===== config.mk =====
export PLATFORM = asap7
export DESIGN_NAME = fetch_unit
export DESIGN_NICKNAME = d
export VERILOG_FILES = /design/src/rtl/fetch_unit.sv
export SDC_FILE = /design/constraint.sdc
export NUM_CORES = 1
export LEC_CHECK = 0
export ABC_AREA = 1
export BUFFER_PORTS_ARGS = -buffer_cell BUFx2_ASAP7_75t_R
export CORE_ASPECT_RATIO = 0.9
export CORE_MARGIN = 1
export CORE_UTILIZATION = 54
export CORNER = BC
export CTS_BUF_LIST = BUFx2_ASAP7_75t_R
export DETAILED_ROUTE_END_ITERATION = 12
export PLACE_DENSITY_LB_ADDON = 0.2
export SYNTH_ARGS = -nofsm -noshare
export SYNTH_HDL_FRONTEND = slang
export SYNTH_SLANG_ARGS = --single-unit

===== constraint.sdc =====
# times in ps, capacitances in fF
create_clock -name clk -period 220 [get_ports clk]
set_clock_uncertainty 15 [all_clocks]
set_input_delay 44 -clock clk [delete_from_list [all_inputs] [get_ports clk]]
set_output_delay 44 -clock clk [all_outputs]
set_load 2 [all_outputs]

===== src/rtl/fetch_unit.sv =====
// rtl/fetch_unit.sv - instruction fetch stage with single-outstanding memory requests
module fetch_unit #(
   parameter int                    DATA_WIDTH = 32,
   parameter int                    ADDR_WIDTH = 32,
   parameter logic [ADDR_WIDTH-1:0] RESET_PC   = '0,
   parameter int                    INST_BYTES = 4
) (
   input  logic                  clk,
   input  logic                  rst_n,
   input  logic                  stall,
   input  logic                  flush,
   input  logic                  branch,
   input  logic [ADDR_WIDTH-1:0] branch_target,
   output logic                  mem_req,
   output logic [ADDR_WIDTH-1:0] mem_addr,
   input  logic                  mem_ack,
   input  logic [DATA_WIDTH-1:0] mem_rdata,
   output logic                  fetch_done,
   output logic                  if_valid,
   output logic [ADDR_WIDTH-1:0] if_pc,
   output logic [DATA_WIDTH-1:0] if_inst
);

   typedef enum logic [1:0] {
      ISSUE = 2'd0,
      BUSY  = 2'd1,
      FULL  = 2'd2
   } state_t;

   state_t                state, state_nxt;
   logic [ADDR_WIDTH-1:0] pc, pc_nxt;
   logic [ADDR_WIDTH-1:0] addr_nxt;
   logic [DATA_WIDTH-1:0] inst_buf, buf_nxt;
   logic                  discard, discard_nxt;
   logic                  drop;
   logic                  consume;

   // The request line and the done flag are pure functions of the state, so an
   // asynchronous reset drops them in the same instant it forces ISSUE.
   assign mem_req    = (state == BUSY);
   assign fetch_done = (state == FULL);

   // The decoder only takes the buffered word when the controller is fully quiet.
   assign consume = (state == FULL) && !stall && !flush && !branch;

   // Fetch FSM state register together with pc, request address and buffer.
   always_ff @(posedge clk or negedge rst_n) begin
      if (!rst_n) begin
         state    <= ISSUE;
         pc       <= RESET_PC;
         mem_addr <= '0;
         inst_buf <= '0;
         discard  <= 1'b0;
      end else begin
         state    <= state_nxt;
         pc       <= pc_nxt;
         mem_addr <= addr_nxt;
         inst_buf <= buf_nxt;
         discard  <= discard_nxt;
      end
   end

   // Next-state logic: redirects always win over a consume, and an in-flight
   // request is never abandoned; a stale reply is simply dropped on arrival.
   always_comb begin
      state_nxt   = state;
      pc_nxt      = pc;
      addr_nxt    = mem_addr;
      buf_nxt     = inst_buf;
      discard_nxt = discard;
      drop        = 1'b0;

      if (branch) begin
         pc_nxt = branch_target;
      end

      case (state)
         ISSUE: begin
            addr_nxt  = branch ? branch_target : pc;
            state_nxt = BUSY;
         end
         BUSY: begin
            // A redirect back to the address already in flight keeps the reply.
            drop = discard || (branch && (branch_target != mem_addr));
            if (mem_ack) begin
               if (drop) begin
                  discard_nxt = 1'b0;
                  state_nxt   = ISSUE;
               end else begin
                  buf_nxt   = mem_rdata;
                  state_nxt = FULL;
               end
            end else begin
               discard_nxt = drop;
            end
         end
         FULL: begin
            if (branch) begin
               if (branch_target != pc) begin
                  state_nxt = ISSUE;
               end
            end else if (consume) begin
               pc_nxt    = pc + ADDR_WIDTH'(INST_BYTES);
               state_nxt = ISSUE;
            end
         end
         default: begin
            state_nxt = ISSUE;
         end
      endcase
   end

   // IF/ID register: load on consume, bubble unless stalled, flush beats stall.
   always_ff @(posedge clk or negedge rst_n) begin
      if (!rst_n) begin
         if_valid <= 1'b0;
         if_pc    <= '0;
         if_inst  <= '0;
      end else if (consume) begin
         if_valid <= 1'b1;
         if_pc    <= pc;
         if_inst  <= inst_buf;
      end else if (!stall || flush) begin
         if_valid <= 1'b0;
      end
   end

endmodule


==> impl_metrics.csv, run 1 <==
group,metric,value,unit
status,result_of_the_run,"complete, but fails checks",
yosys,yosysMostFrequentCell,"NOR2x1_ASAP7_75t_R",
yosys,synthDominantAreaCellType,"DFFASRHQNx1_ASAP7_75t_R",
timing,final-hold-violation-count,0,
floorplan,floorplan.io_pins,169,
detailed_routing,detailedRoute.firstPassIterationCount,5,
yosys,yosys.area.top_type_share,42.11,%
yosys,synth_async_sr_flop_share,100.0,%
detailed_routing,num_vias,11263,
detailed_routing,top_signal_layer_used,"M5",
grt,largest_net_degree_at_the_start_of_global_routing,33,
power,leakagePower,0.1078,uW
detailed_routing,postRouteWirelength,3.341,mm
power,comb_power_share,53.7,%
placed_design,placed_cells_incl_taps,1591,
critical_path,cp_cell_sequence,"XOR2x2 > NAND2x2 > INVx2 > NAND2x2 > NOR2x1 > NAND2x1 > OAI21x1 > NAND2x2 > BUFx6f > OAI21x1 > NAND2x2",
clock_tree,clockRootBuffer,"BUFx2_ASAP7_75t_R",
floorplan,die-width,19.43,um
timing,timing.fmax,4.076,GHz
critical_path,worstPathMaxFanout,7,
critical_path,worst-endpoint-arrival,280,ps
layout,final_cell_area,196.6,sq um
yosys,yosysWarnings,1,
layout,fraction_of_layout_instances_using_a_drive_strength_above_1,40.06,%
detailed_routing,route.detailed.drc,0,
yosys,seq_area_frac_synth,42.11,%
timing,fin_crit_sh,111.5,%
timing,finalSetupViolations,37,
grt,global_route_total_overflow,0,
timing,tightestPinTransition,101.8,ps
yosys,syn_area,147.6,sq um
clock_tree,clkLatencyLatePin,67,ps
critical_path,worst_setup_path_end_kind,"flop",
yosys,synth-main-ff-cell,"DFFASRHQNx1_ASAP7_75t_R",
placed_design,pre_cts_slack,-19.19,ps
timing,timing.final.max_slew_violations,0,
timing,postLayoutSetupSlackWorst,-25.35,ps
layout,antenna_cells_inserted,0,
grt,number_of_global_route_vias_before_repair,10871,
min_path,hold_class,"in -> reg",
detailed_routing,drt_iter0_markers,274,
critical_path,worstSetupStartpoint,"mem_addr[28]$_DFFE_PN0P_",
critical_path,crit_path_frequent_cell,"NAND2x2_ASAP7_75t_R",
status,violations_in_the_final_reports,"setup timing",
floorplan,num_rows,57,
critical_path,setup.worst_path.start_class,"flop",
detailed_routing,wire_per_inst,1.878,um
clock_tree,clkSinkCount,164,
floorplan,starting_utilization_of_the_core_area,55.17,%
floorplan,core_area,267.6,sq um
power,cellPowerDensity,29240,nW/um^2
clock_tree,cts_tree,"done",
clock_tree,cts-root-to-sink-buffers,2,
critical_path,timing.reg2reg.setup_slack,-25,ps
clock_tree,cts.clk_slew.worst_paths,41,ps
power,max-vdd-ir-drop,11.24,mV
yosys,yosysUniqueCellTypes,28,
timing,timing.final.crit_period,245.4,ps
min_path,worstHoldStart,"branch_target[4]",
placed_design,gpl.final_weighted_congestion,0.5637,
power,power.share.clock,12.2,%
timing,rsz0062_at_grt,"yes",
floorplan,dieArea,343.6,sq um
layout,final.fill_count,1452,
layout,area.growth.synth_to_final,33.18,%
critical_path,worst_r2r_src,"mem_addr[28]$_DFFE_PN0P_",
critical_path,critical_path_class,"reg -> reg",
job,drv.max_cap_violation_count,0,
clock_tree,tritoncts.num_buffers,17,
grt,wire_length_of_the_first_global_routing_pass,5.328,mm
placed_design,placed_cell_area,177.9,sq um
layout,final_net_count,1722,
floorplan,dieHeight,17.69,um
detailed_routing,detail_route.vias_per_cell,6.331,
yosys,synthTopCellsByArea,"DFFASRHQNx1_ASAP7_75t_R (42%), NOR2x1_ASAP7_75t_R (10%), AO21x1_ASAP7_75t_R (8.5%)",
critical_path,critical_path.slowest_cell,"DFFASRHQNx1_ASAP7_75t_R",
placed_design,numPortBuffers,168,
yosys,synth-seq-cells,164,
power,seq_power_share,34.1,%
timing,worst_slew_margin_rel,68.20,%
placed_design,hpwlAfterDp,2.452,mm
power,power.share.switching,40.24,%
clock_tree,htreeDepth,4,
detailed_routing,antenna_violating_nets_post_route,0,
critical_path,timing.critical_path.slowest_cell_delay,55,ps
yosys,syn_avg_cell_area,0.1376,sq um
detailed_routing,wirelength_m2,1.221,mm
grt,grt_usage,11.86,%
detailed_routing,wl_m4,289,um
power,netSwitchingPower,2314,uW
power,internal_power,3436,uW
detailed_routing,route.m3.wl,1.726,mm
layout,post_layout_nonfiller_instances,1779,
critical_path,worst_ep_required_time,255,ps
yosys,synthCells,1073,
yosys,synth_top_cells_by_count,"NOR2x1_ASAP7_75t_R (174), INVx1_ASAP7_75t_R (169), DFFASRHQNx1_ASAP7_75t_R (164), AO21x1_ASAP7_75t_R (143), NAND2x1_ASAP7_75t_R (80)",
## layout by cell type, fill, tap and decap left out, types with 2 or more instances in the layout
cell type	count
BUFx2_ASAP7_75t_R	275
NOR2x1_ASAP7_75t_R	171
BUFx3_ASAP7_75t_R	168
DFFASRHQNx1_ASAP7_75t_R	164
TIEHIx1_ASAP7_75t_R	164
INVx1_ASAP7_75t_R	143
AO21x1_ASAP7_75t_R	143
NAND2x1_ASAP7_75t_R	73
XOR2x2_ASAP7_75t_R	70
OAI21x1_ASAP7_75t_R	47
NAND3x1_ASAP7_75t_R	43
AND3x1_ASAP7_75t_R	31
XNOR2x2_ASAP7_75t_R	29
INVx2_ASAP7_75t_R	27
AND2x2_ASAP7_75t_R	22
BUFx6f_ASAP7_75t_R	19
NAND2x2_ASAP7_75t_R	18
OA21x2_ASAP7_75t_R	11
CKINVDCx6p67_ASAP7_75t_R	6
AND4x1_ASAP7_75t_R	5
INVx5_ASAP7_75t_R	5
OR4x1_ASAP7_75t_R	4
AOI21x1_ASAP7_75t_R	4
AND3x4_ASAP7_75t_R	3
NOR2x2_ASAP7_75t_R	3
AOI22x1_ASAP7_75t_R	3
INVx3_ASAP7_75t_R	2
CKINVDCx8_ASAP7_75t_R	2
BUFx12f_ASAP7_75t_R	2
BUFx10_ASAP7_75t_R	2
## final cells by class
type | instances | area [sq um] | area share (%)
Tie cell | 164 | 7.173 | 3.649
Timing Repair Buffer | 451 | 37.44 | 19.04
Sequential cell | 164 | 62.17 | 31.62
Inverter | 171 | 7.902 | 4.020
Tap cell | 114 | 3.324 | 1.691
Clock inverter | 15 | 3.645 | 1.854
Multi-Input combinational cell | 683 | 73.70 | 37.49
Clock buffer | 17 | 1.239 | 0.6304
## routing by layer
metal | global-route usage [%] | vias up
M1 | - | 4310
M2 | 26.88 | 6191
M3 | 25.47 | 652
M4 | 2.598 | 110
M5 | 2.832 | 0
M6 | 0 | 0
M7 | 0 | -
## worst max-delay path: cells and delay by family (launching register included)
family                 cells  cell delay, ps
AO/OA/AOI/OAI              2              24
XOR/XNOR                   1              25
buffers and inverters      2              29
flip-flops                 1              55
AND/OR/NAND/NOR            6              75
## cell families (layout without fill, tap and decap cells)
kind of cell	count (synthesis)	count (layout)	share of synthesized area, %
xor gates and xnor gates	99	99	10.76
other	1	164	0.02963
DFF	164	164	42.11
buffers and inverters	225	654	8.405
AOI/OAI and AO/OA	209	209	13.65
and+or+nand+nor	375	375	25.05
## registers in the layout, summed over array words and instances, names as in the netlist
name / count
state: 2
mem_addr: 32
inst_buf: 32
if_pc: 32
if_inst: 32
discard: 1
pc: 32
if_valid: 1
## per-stage QoR
stage	hold WS, ps	utilization, %	power [uW]	TNS [ps]
3_3_place_gp	30.30	66.49	4757	-491.9
6_report	4.403	73.47	5749	-712.2
4_1_cts	0.4491	72.22	5652	-519.2
3_5_place_dp	30.67	66.49	4786	-555.0
2_1_floorplan	12.10	-	4026	-67.10
5_1_grt	-0.06933	73.47	5943	-935.1
## worst paths after layout
| kind | to | depth (start not counted) |
|---|---|---|
| min in group asynchronous | if_inst[5]$_DFFE_PN0P_ | 5 |
| worst max register to register | inst_buf[18]$_DFFE_PN0P_ | 11 |
| worst min-delay path | pc[4]$_DFF_PN0_ | 5 |
| worst min register to register | if_inst[26]$_DFFE_PN0P_ | 2 |
| max in group asynchronous | pc[23]$_DFF_PN0_ | 5 |
| worst max-delay path | inst_buf[18]$_DFFE_PN0P_ | 11 |
## power groups by stage
stage	sequential, uW	combinational [uW]	clock, uW
finish	1960	3090	702
global route	1980	3220	738
CTS	1960	2990	704
detailed placement	1990	2800	0
global placement	1980	2770	0
floorplan	1990	2030	0
## repair_timing
item                                   4_1_cts  5_1_grt
setup buffers                               22       20
endpoints found under the hold margin       69       16
setup endpoints to repair                   56       80
cloned                                       2        1
pin swaps                                   52       10
resized for setup                           44       28
hold buffers                               103       13
Power figures use the tool's default switching activity.
==> run 2, diff against run 1 <==
- ABC_AREA: 1 -> default
- CORE_UTILIZATION: 54 -> 53
==> run 2 against run 1 <==
Against the previous run: the run still ends with setup timing unresolved; register-to-register slack got worse by 16 ps; via count decreased by 3.4%; worst setup slack got worse by 16 ps; hold slack improved by 0.45 ps.
==> impl_metrics.csv, run 2 <==
group,metric,value,unit
power,max-vdd-ir-drop,9.078,mV
clock_tree,clockRootBuffer,"BUFx2_ASAP7_75t_R",
grt,wire_length_of_the_first_global_routing_pass,5.143,mm
detailed_routing,drt_iter0_markers,221,
layout,postLayoutCoreUtil,72.44,%
timing,timing.final.crit_period,261.0,ps
critical_path,timing.reg2reg.worst_path_depth,8,
power,comb_power_share,43.7,%
floorplan,dieArea,319.1,sq um
status,result_of_the_run,"complete, but fails checks",
yosys,syn_avg_cell_area,0.1470,sq um
power,power.share.clock,14.6,%
status,violations_in_the_final_reports,"setup timing",
floorplan,floorplan.io_pins,169,
critical_path,worst_setup_path_end_kind,"flop",
detailed_routing,route.detailed.drc,0,
timing,timing.fmax,3.832,GHz
floorplan,starting_utilization_of_the_core_area,53.82,%
placed_design,placed_cells_incl_taps,1426,
critical_path,critical_path_class,"reg -> reg",
layout,final_net_count,1524,
clock_tree,cts-root-to-sink-buffers,2,
grt,global_route_total_overflow,0,
power,internal_power,2717,uW
timing,rsz0062_at_grt,"yes",
placed_design,hpwlAfterDp,2.493,mm
floorplan,die-width,18.72,um
power,leakagePower,0.1032,uW
timing,fin_crit_sh,118.6,%
yosys,yosys.area.top_type_share,46.62,%
power,cellPowerDensity,23410,nW/um^2
grt,number_of_global_route_vias_before_repair,9802,
placed_design,gpl.final_weighted_congestion,0.6123,
yosys,synthCells,907,
critical_path,worst_r2r_src,"mem_addr[10]$_DFFE_PN0P_",
critical_path,worstPathMaxFanout,11,
power,netSwitchingPower,1485,uW
placed_design,pre_cts_slack,-44.17,ps
detailed_routing,wire_per_inst,2.167,um
detailed_routing,antenna_violating_nets_post_route,0,
critical_path,worst_ep_required_time,266,ps
detailed_routing,postRouteWirelength,3.417,mm
layout,area.growth.synth_to_final,34.59,%
yosys,yosysUniqueCellTypes,39,
detailed_routing,detail_route.vias_per_cell,6.900,
yosys,synth-main-ff-cell,"DFFASRHQNx1_ASAP7_75t_R",
detailed_routing,top_signal_layer_used,"M6",
min_path,worstHoldStart,"mem_ack",
job,drv.max_cap_violation_count,0,
min_path,worst_hold_path.num_cells,5,
yosys,seq_area_frac_synth,46.62,%
critical_path,timing.rr.end,"inst_buf[20]$_DFFE_PN0P_",
floorplan,core_area,247.8,sq um
timing,final-hold-violation-count,0,
detailed_routing,wirelength_m2,1.185,mm
grt,grt_usage,12.87,%
clock_tree,clkLatencyLatePin,65,ps
clock_tree,htreeDepth,4,
layout,antenna_cells_inserted,0,
yosys,yosysMostFrequentCell,"INVx1_ASAP7_75t_R",
detailed_routing,detailedRoute.firstPassIterationCount,4,
power,power.share.switching,35.34,%
detailed_routing,wl_m4,528,um
yosys,yosysWarnings,1,
layout,final.fill_count,1297,
timing,timing.final.max_slew_violations,0,
detailed_routing,num_vias,10881,
layout,fraction_of_layout_instances_using_a_drive_strength_above_1,50.65,%
placed_design,numPortBuffers,168,
power,total_power,4203,uW
floorplan,dieHeight,17.05,um
yosys,synthDominantAreaCellType,"DFFASRHQNx1_ASAP7_75t_R",
min_path,hold_end,"state[0]$_DFFE_PN0P_",
critical_path,setup.worst_path.start_class,"flop",
clock_tree,clkSinkCount,164,
grt,largest_net_degree_at_the_start_of_global_routing,37,
yosys,synth_async_sr_flop_share,100.0,%
timing,timing.hold.ws,4.857,ps
layout,layout_common_cells,"BUFx2_ASAP7_75t_R (269), INVx1_ASAP7_75t_R (165), DFFASRHQNx1_ASAP7_75t_R (164), TIEHIx1_ASAP7_75t_R (164), BUFx3_ASAP7_75t_R (125)",
yosys,synth-seq-cells,164,
critical_path,worst-endpoint-arrival,307,ps
clock_tree,cts.clk_slew.worst_paths,38,ps
detailed_routing,route.m3.wl,1.576,mm
critical_path,timing.reg2reg.setup_slack,-41,ps
timing,finalSetupViolations,60,
yosys,syn_area,133.4,sq um
min_path,hold_class,"in -> reg",
clock_tree,tritoncts.num_buffers,17,
timing,tightestPinTransition,90.64,ps
yosys,synthTopCellsByArea,"DFFASRHQNx1_ASAP7_75t_R (47%), OA21x2_ASAP7_75t_R (7.9%), NAND2x1_ASAP7_75t_R (6.0%)",
timing,postLayoutSetupSlackWorst,-40.96,ps
timing,worst_slew_margin_rel,71.68,%
floorplan,num_rows,55,
power,seq_power_share,41.7,%
yosys,synth_top_cells_by_count,"INVx1_ASAP7_75t_R (171), DFFASRHQNx1_ASAP7_75t_R (164), OA21x2_ASAP7_75t_R (103), NAND2x1_ASAP7_75t_R (91), BUFx2_ASAP7_75t_R (54)",
layout,post_layout_nonfiller_instances,1577,
clock_tree,cts_tree,"done",
layout,layout.cells.most_common,"BUFx2_ASAP7_75t_R",
run 2: worst max path at each step:
stage                        startpoint                  endpoint  cells after the start
3_5_place_dp          branch_target[22]  inst_buf[20]$_DFFE_PN0P_                      9
2_1_floorplan           pc[3]$_DFF_PN0_          pc[26]$_DFF_PN0_                      8
5_1_grt        mem_addr[10]$_DFFE_PN0P_  inst_buf[20]$_DFFE_PN0P_                      8
6_report       mem_addr[10]$_DFFE_PN0P_  inst_buf[20]$_DFFE_PN0P_                      8
4_1_cts        mem_addr[10]$_DFFE_PN0P_  inst_buf[20]$_DFFE_PN0P_                      8
3_3_place_gp          branch_target[22]  inst_buf[10]$_DFFE_PN0P_                      9
run 2: cell families (layout without fill, tap and decap cells):
family | Yosys count | count (layout) | share of synthesized area [%]
AOI/OAI and AO/OA | 277 | 277 | 25.68
buffers and inverters | 229 | 626 | 8.910
and+or+nand+nor | 189 | 189 | 13.11
DFF | 164 | 164 | 46.62
xor gates and xnor gates | 47 | 47 | 5.652
other | 1 | 164 | 0.03280
run 2: critical path: stages (launching register included):
cell and delay (ps):
DFFASRHQNx1_ASAP7_75t_R 51, XNOR2x2_ASAP7_75t_R 27, OR4x1_ASAP7_75t_R 27, OR5x1_ASAP7_75t_R 27
OR4x1_ASAP7_75t_R 34, BUFx3_ASAP7_75t_R 22, BUFx6f_ASAP7_75t_R 18, AO211x2_ASAP7_75t_R 19
OA21x2_ASAP7_75t_R 12
run 2: final cells by class:
type / instances / area [sq um] / area share, %
inverter: 171 / 7.567 / 4.216
tie: 164 / 7.173 / 3.996
tap: 110 / 3.208 / 1.787
timing repair buffer: 423 / 36.35 / 20.25
clock inverter: 13 / 1.866 / 1.040
multi-input combinational: 513 / 59.78 / 33.30
sequential: 164 / 62.17 / 34.64
clock buffer: 19 / 1.385 / 0.7717
run 2: through the flow:
stage          instance area (sq um)  TNS (ps)
2_1_floorplan                  140.9     -1550
3_3_place_gp                   164.8     -1889
3_5_place_dp                   164.8     -1918
6_report                       179.5     -1891
5_1_grt                        179.5     -2126
4_1_cts                        176.0     -1822
run 2: what timing repair did:
action / 4_1_cts / 5_1_grt
endpoints found under the hold margin: 73 / 12
gates cloned: 0 / 6
setup endpoints to repair: 88 / 127
setup buffers: 8 / 20
hold buffers: 86 / 6
resized for setup: 28 / 46
pin swaps: 26 / 18
run 2: metal layers:
metal / up-vias / track usage (%)
M6: 0 / 0.3373
M3: 908 / 24.20
M2: 5899 / 30.91
M5: 2 / 2.950
M1: 3941 / -
M4: 131 / 5.540
M7: - / 0
run 2: power by group through the flow:
stage,clock (uW),combinational [uW],sequential [uW]
floorplan,0,1170,1770
detailed placement,0,1740,1780
CTS,615,1800,1750
finish,614,1840,1750
global route,650,1910,1770
global placement,0,1730,1780
==> run 3, diff against run 2 <==
- SKIP_LAST_GASP: default -> 1
==> run 3 against run 2 <==
Against the previous run: the flow still finishes with violations (setup timing); fmax fell by 0.52%; clock power barely moved; critical path depth did not move; power barely moved; non-clock buffer count did not move; first-iteration DRC count fell by 3.2%; sequential cell count did not move; wire length rose by 0.38%; clock-buffer cell count did not move; cell area fell by 0.11%; core utilization fell by 0.082 points; largest power group unchanged.
==> impl_metrics.csv, run 3 (synthesis gave the netlist of run 2 again) <==
group,metric,value,unit
power,leakagePower,0.1028,uW
timing,timing.final.crit_period,262.3,ps
detailed_routing,detail_route.vias_per_cell,6.923,
timing,postLayoutSetupSlackWorst,-42.34,ps
floorplan,dieArea,319.1,sq um
placed_design,numPortBuffers,168,
layout,area.growth.synth_to_final,34.44,%
detailed_routing,antenna_violating_nets_post_route,0,
layout,fraction_of_layout_instances_using_a_drive_strength_above_1,50.58,%
timing,final.setup.tns,-1980,ps
status,result_of_the_run,"complete, but fails checks",
status,violations_in_the_final_reports,"setup timing",
clock_tree,cts.clk_slew.worst_paths,38,ps
clock_tree,tritoncts.num_buffers,17,
layout,postLayoutCoreUtil,72.36,%
detailed_routing,postRouteWirelength,3.430,mm
floorplan,dieHeight,17.05,um
floorplan,num_rows,55,
clock_tree,clockRootBuffer,"BUFx2_ASAP7_75t_R",
power,cellPowerDensity,23440,nW/um^2
layout,layout_common_cells,"BUFx2_ASAP7_75t_R (269), INVx1_ASAP7_75t_R (165), DFFASRHQNx1_ASAP7_75t_R (164), TIEHIx1_ASAP7_75t_R (164), BUFx3_ASAP7_75t_R (127)",
clock_tree,clkSinkCount,164,
placed_design,gpl.final_weighted_congestion,0.6123,
clock_tree,clkLatencyLatePin,65,ps
timing,timing.final.max_slew_violations,0,
detailed_routing,route.detailed.drc,0,
floorplan,die-width,18.72,um
layout,antenna_cells_inserted,0,
timing,worst_slew_margin_rel,71.44,%
timing,finalSetupViolations,74,
layout,layout.cells.most_common,"BUFx2_ASAP7_75t_R",
critical_path,worst_ep_required_time,266,ps
detailed_routing,wire_per_inst,2.175,um
power,max-vdd-ir-drop,9.077,mV
job,drv.max_cap_violation_count,0,
grt,wire_length_of_the_first_global_routing_pass,5.144,mm
layout,post_layout_nonfiller_instances,1577,
timing,fin_crit_sh,119.2,%
timing,rsz0062_at_grt,"yes",
min_path,hold_class,"in -> reg",
grt,number_of_global_route_vias_before_repair,9806,
floorplan,starting_utilization_of_the_core_area,53.82,%
clock_tree,cts_tree,"done",
timing,tightestPinTransition,91.41,ps
floorplan,floorplan.io_pins,169,
critical_path,critical_path_class,"reg -> reg",
grt,grt_usage,12.88,%
detailed_routing,drt_iter0_markers,214,
power,total_power,4203,uW
timing,timing.fmax,3.812,GHz
placed_design,hpwlAfterDp,2.493,mm
clock_tree,htreeDepth,4,
critical_path,worstPathMaxFanout,11,
clock_tree,cts-root-to-sink-buffers,2,
critical_path,worst-endpoint-arrival,309,ps
timing,final-hold-violation-count,0,
floorplan,core_area,247.8,sq um
critical_path,setup.worst_path.start_class,"flop",
placed_design,placed_cells_incl_taps,1426,
grt,global_route_total_overflow,0,
detailed_routing,num_vias,10917,
detailed_routing,detailedRoute.firstPassIterationCount,4,
layout,final_net_count,1524,
grt,largest_net_degree_at_the_start_of_global_routing,37,
critical_path,worst_setup_path_end_kind,"flop",
[run 3: metal layers]
metal	share of wire (%)	up-vias	routed length, um	global-route usage [%]
M1	-	3941	-	-
M2	35	5908	1191	30.92
M3	46	932	1592	24.20
M4	15	132	523	5.540
M5	3.3	4	114	2.950
M6	0.29	0	10	0.3373
M7	0	-	0	0
[run 3: timing repair]
item                                    4_1_cts  5_1_grt
resized for setup                            25       42
endpoints found under the setup margin       88      127
endpoints found under the hold margin        73       12
pin swaps                                    26       15
hold buffers                                 86        6
setup buffers                                 8       20
gates cloned                                  0        6
[run 3: worst paths after layout]
path / startpoint / endpoint / slack (ps) / depth (start not counted)
setup / recovery: mem_addr[10]$_DFFE_PN0P_ / inst_buf[20]$_DFFE_PN0P_ / -42 / 8
hold / removal: mem_ack / state[0]$_DFFE_PN0P_ / 5 / 5
setup reg to reg: mem_addr[10]$_DFFE_PN0P_ / inst_buf[20]$_DFFE_PN0P_ / -42 / 8
hold reg to reg: discard$_DFFE_PN0P_ / discard$_DFFE_PN0P_ / 27 / 1
max in group asynchronous: rst_n / if_pc[28]$_DFFE_PN0P_ / 129 / 5
min in group asynchronous: rst_n / mem_addr[0]$_DFFE_PN0P_ / 12 / 5
[run 3: cell type report]
| cell class | instances | area (sq um) |
|---|---|---|
| tap | 110 | 3.208 |
| timing repair buffer | 423 | 36.20 |
| clock buffer | 19 | 1.385 |
| fill | 1299 | 68.50 |
| multi-input combinational | 513 | 59.72 |
| inverter | 171 | 7.567 |
| tie | 164 | 7.173 |
| sequential | 164 | 62.17 |
| clock inverter | 13 | 1.866 |
[run 3: stage by stage]
step | cell area, sq um | worst slack [ps] | hold WS (ps)
4_1_cts | 175.9 | -40.53 | 0.5122
3_3_place_gp | 164.8 | -42.89 | 25.96
2_1_floorplan | 140.9 | -54.11 | 12.10
6_report | 179.3 | -42.34 | 4.848
5_1_grt | 179.3 | -45.76 | 0.9366
3_5_place_dp | 164.8 | -44.17 | 26.06
[run 3: critical path, stage by stage, from the launching register on]
cell	delay, ps
DFFASRHQNx1_ASAP7_75t_R	51
XNOR2x2_ASAP7_75t_R	27
OR4x1_ASAP7_75t_R	27
OR5x1_ASAP7_75t_R	27
OR4x1_ASAP7_75t_R	35
BUFx3_ASAP7_75t_R	22
BUFx6f_ASAP7_75t_R	18
AO211x2_ASAP7_75t_R	19
OA21x2_ASAP7_75t_R	12
[run 3: power breakdown]
part	internal (uW)	switching, uW	total (uW)
Sequential	1540	209	1750
Combinational	1010	828	1840
Clock	165	450	615
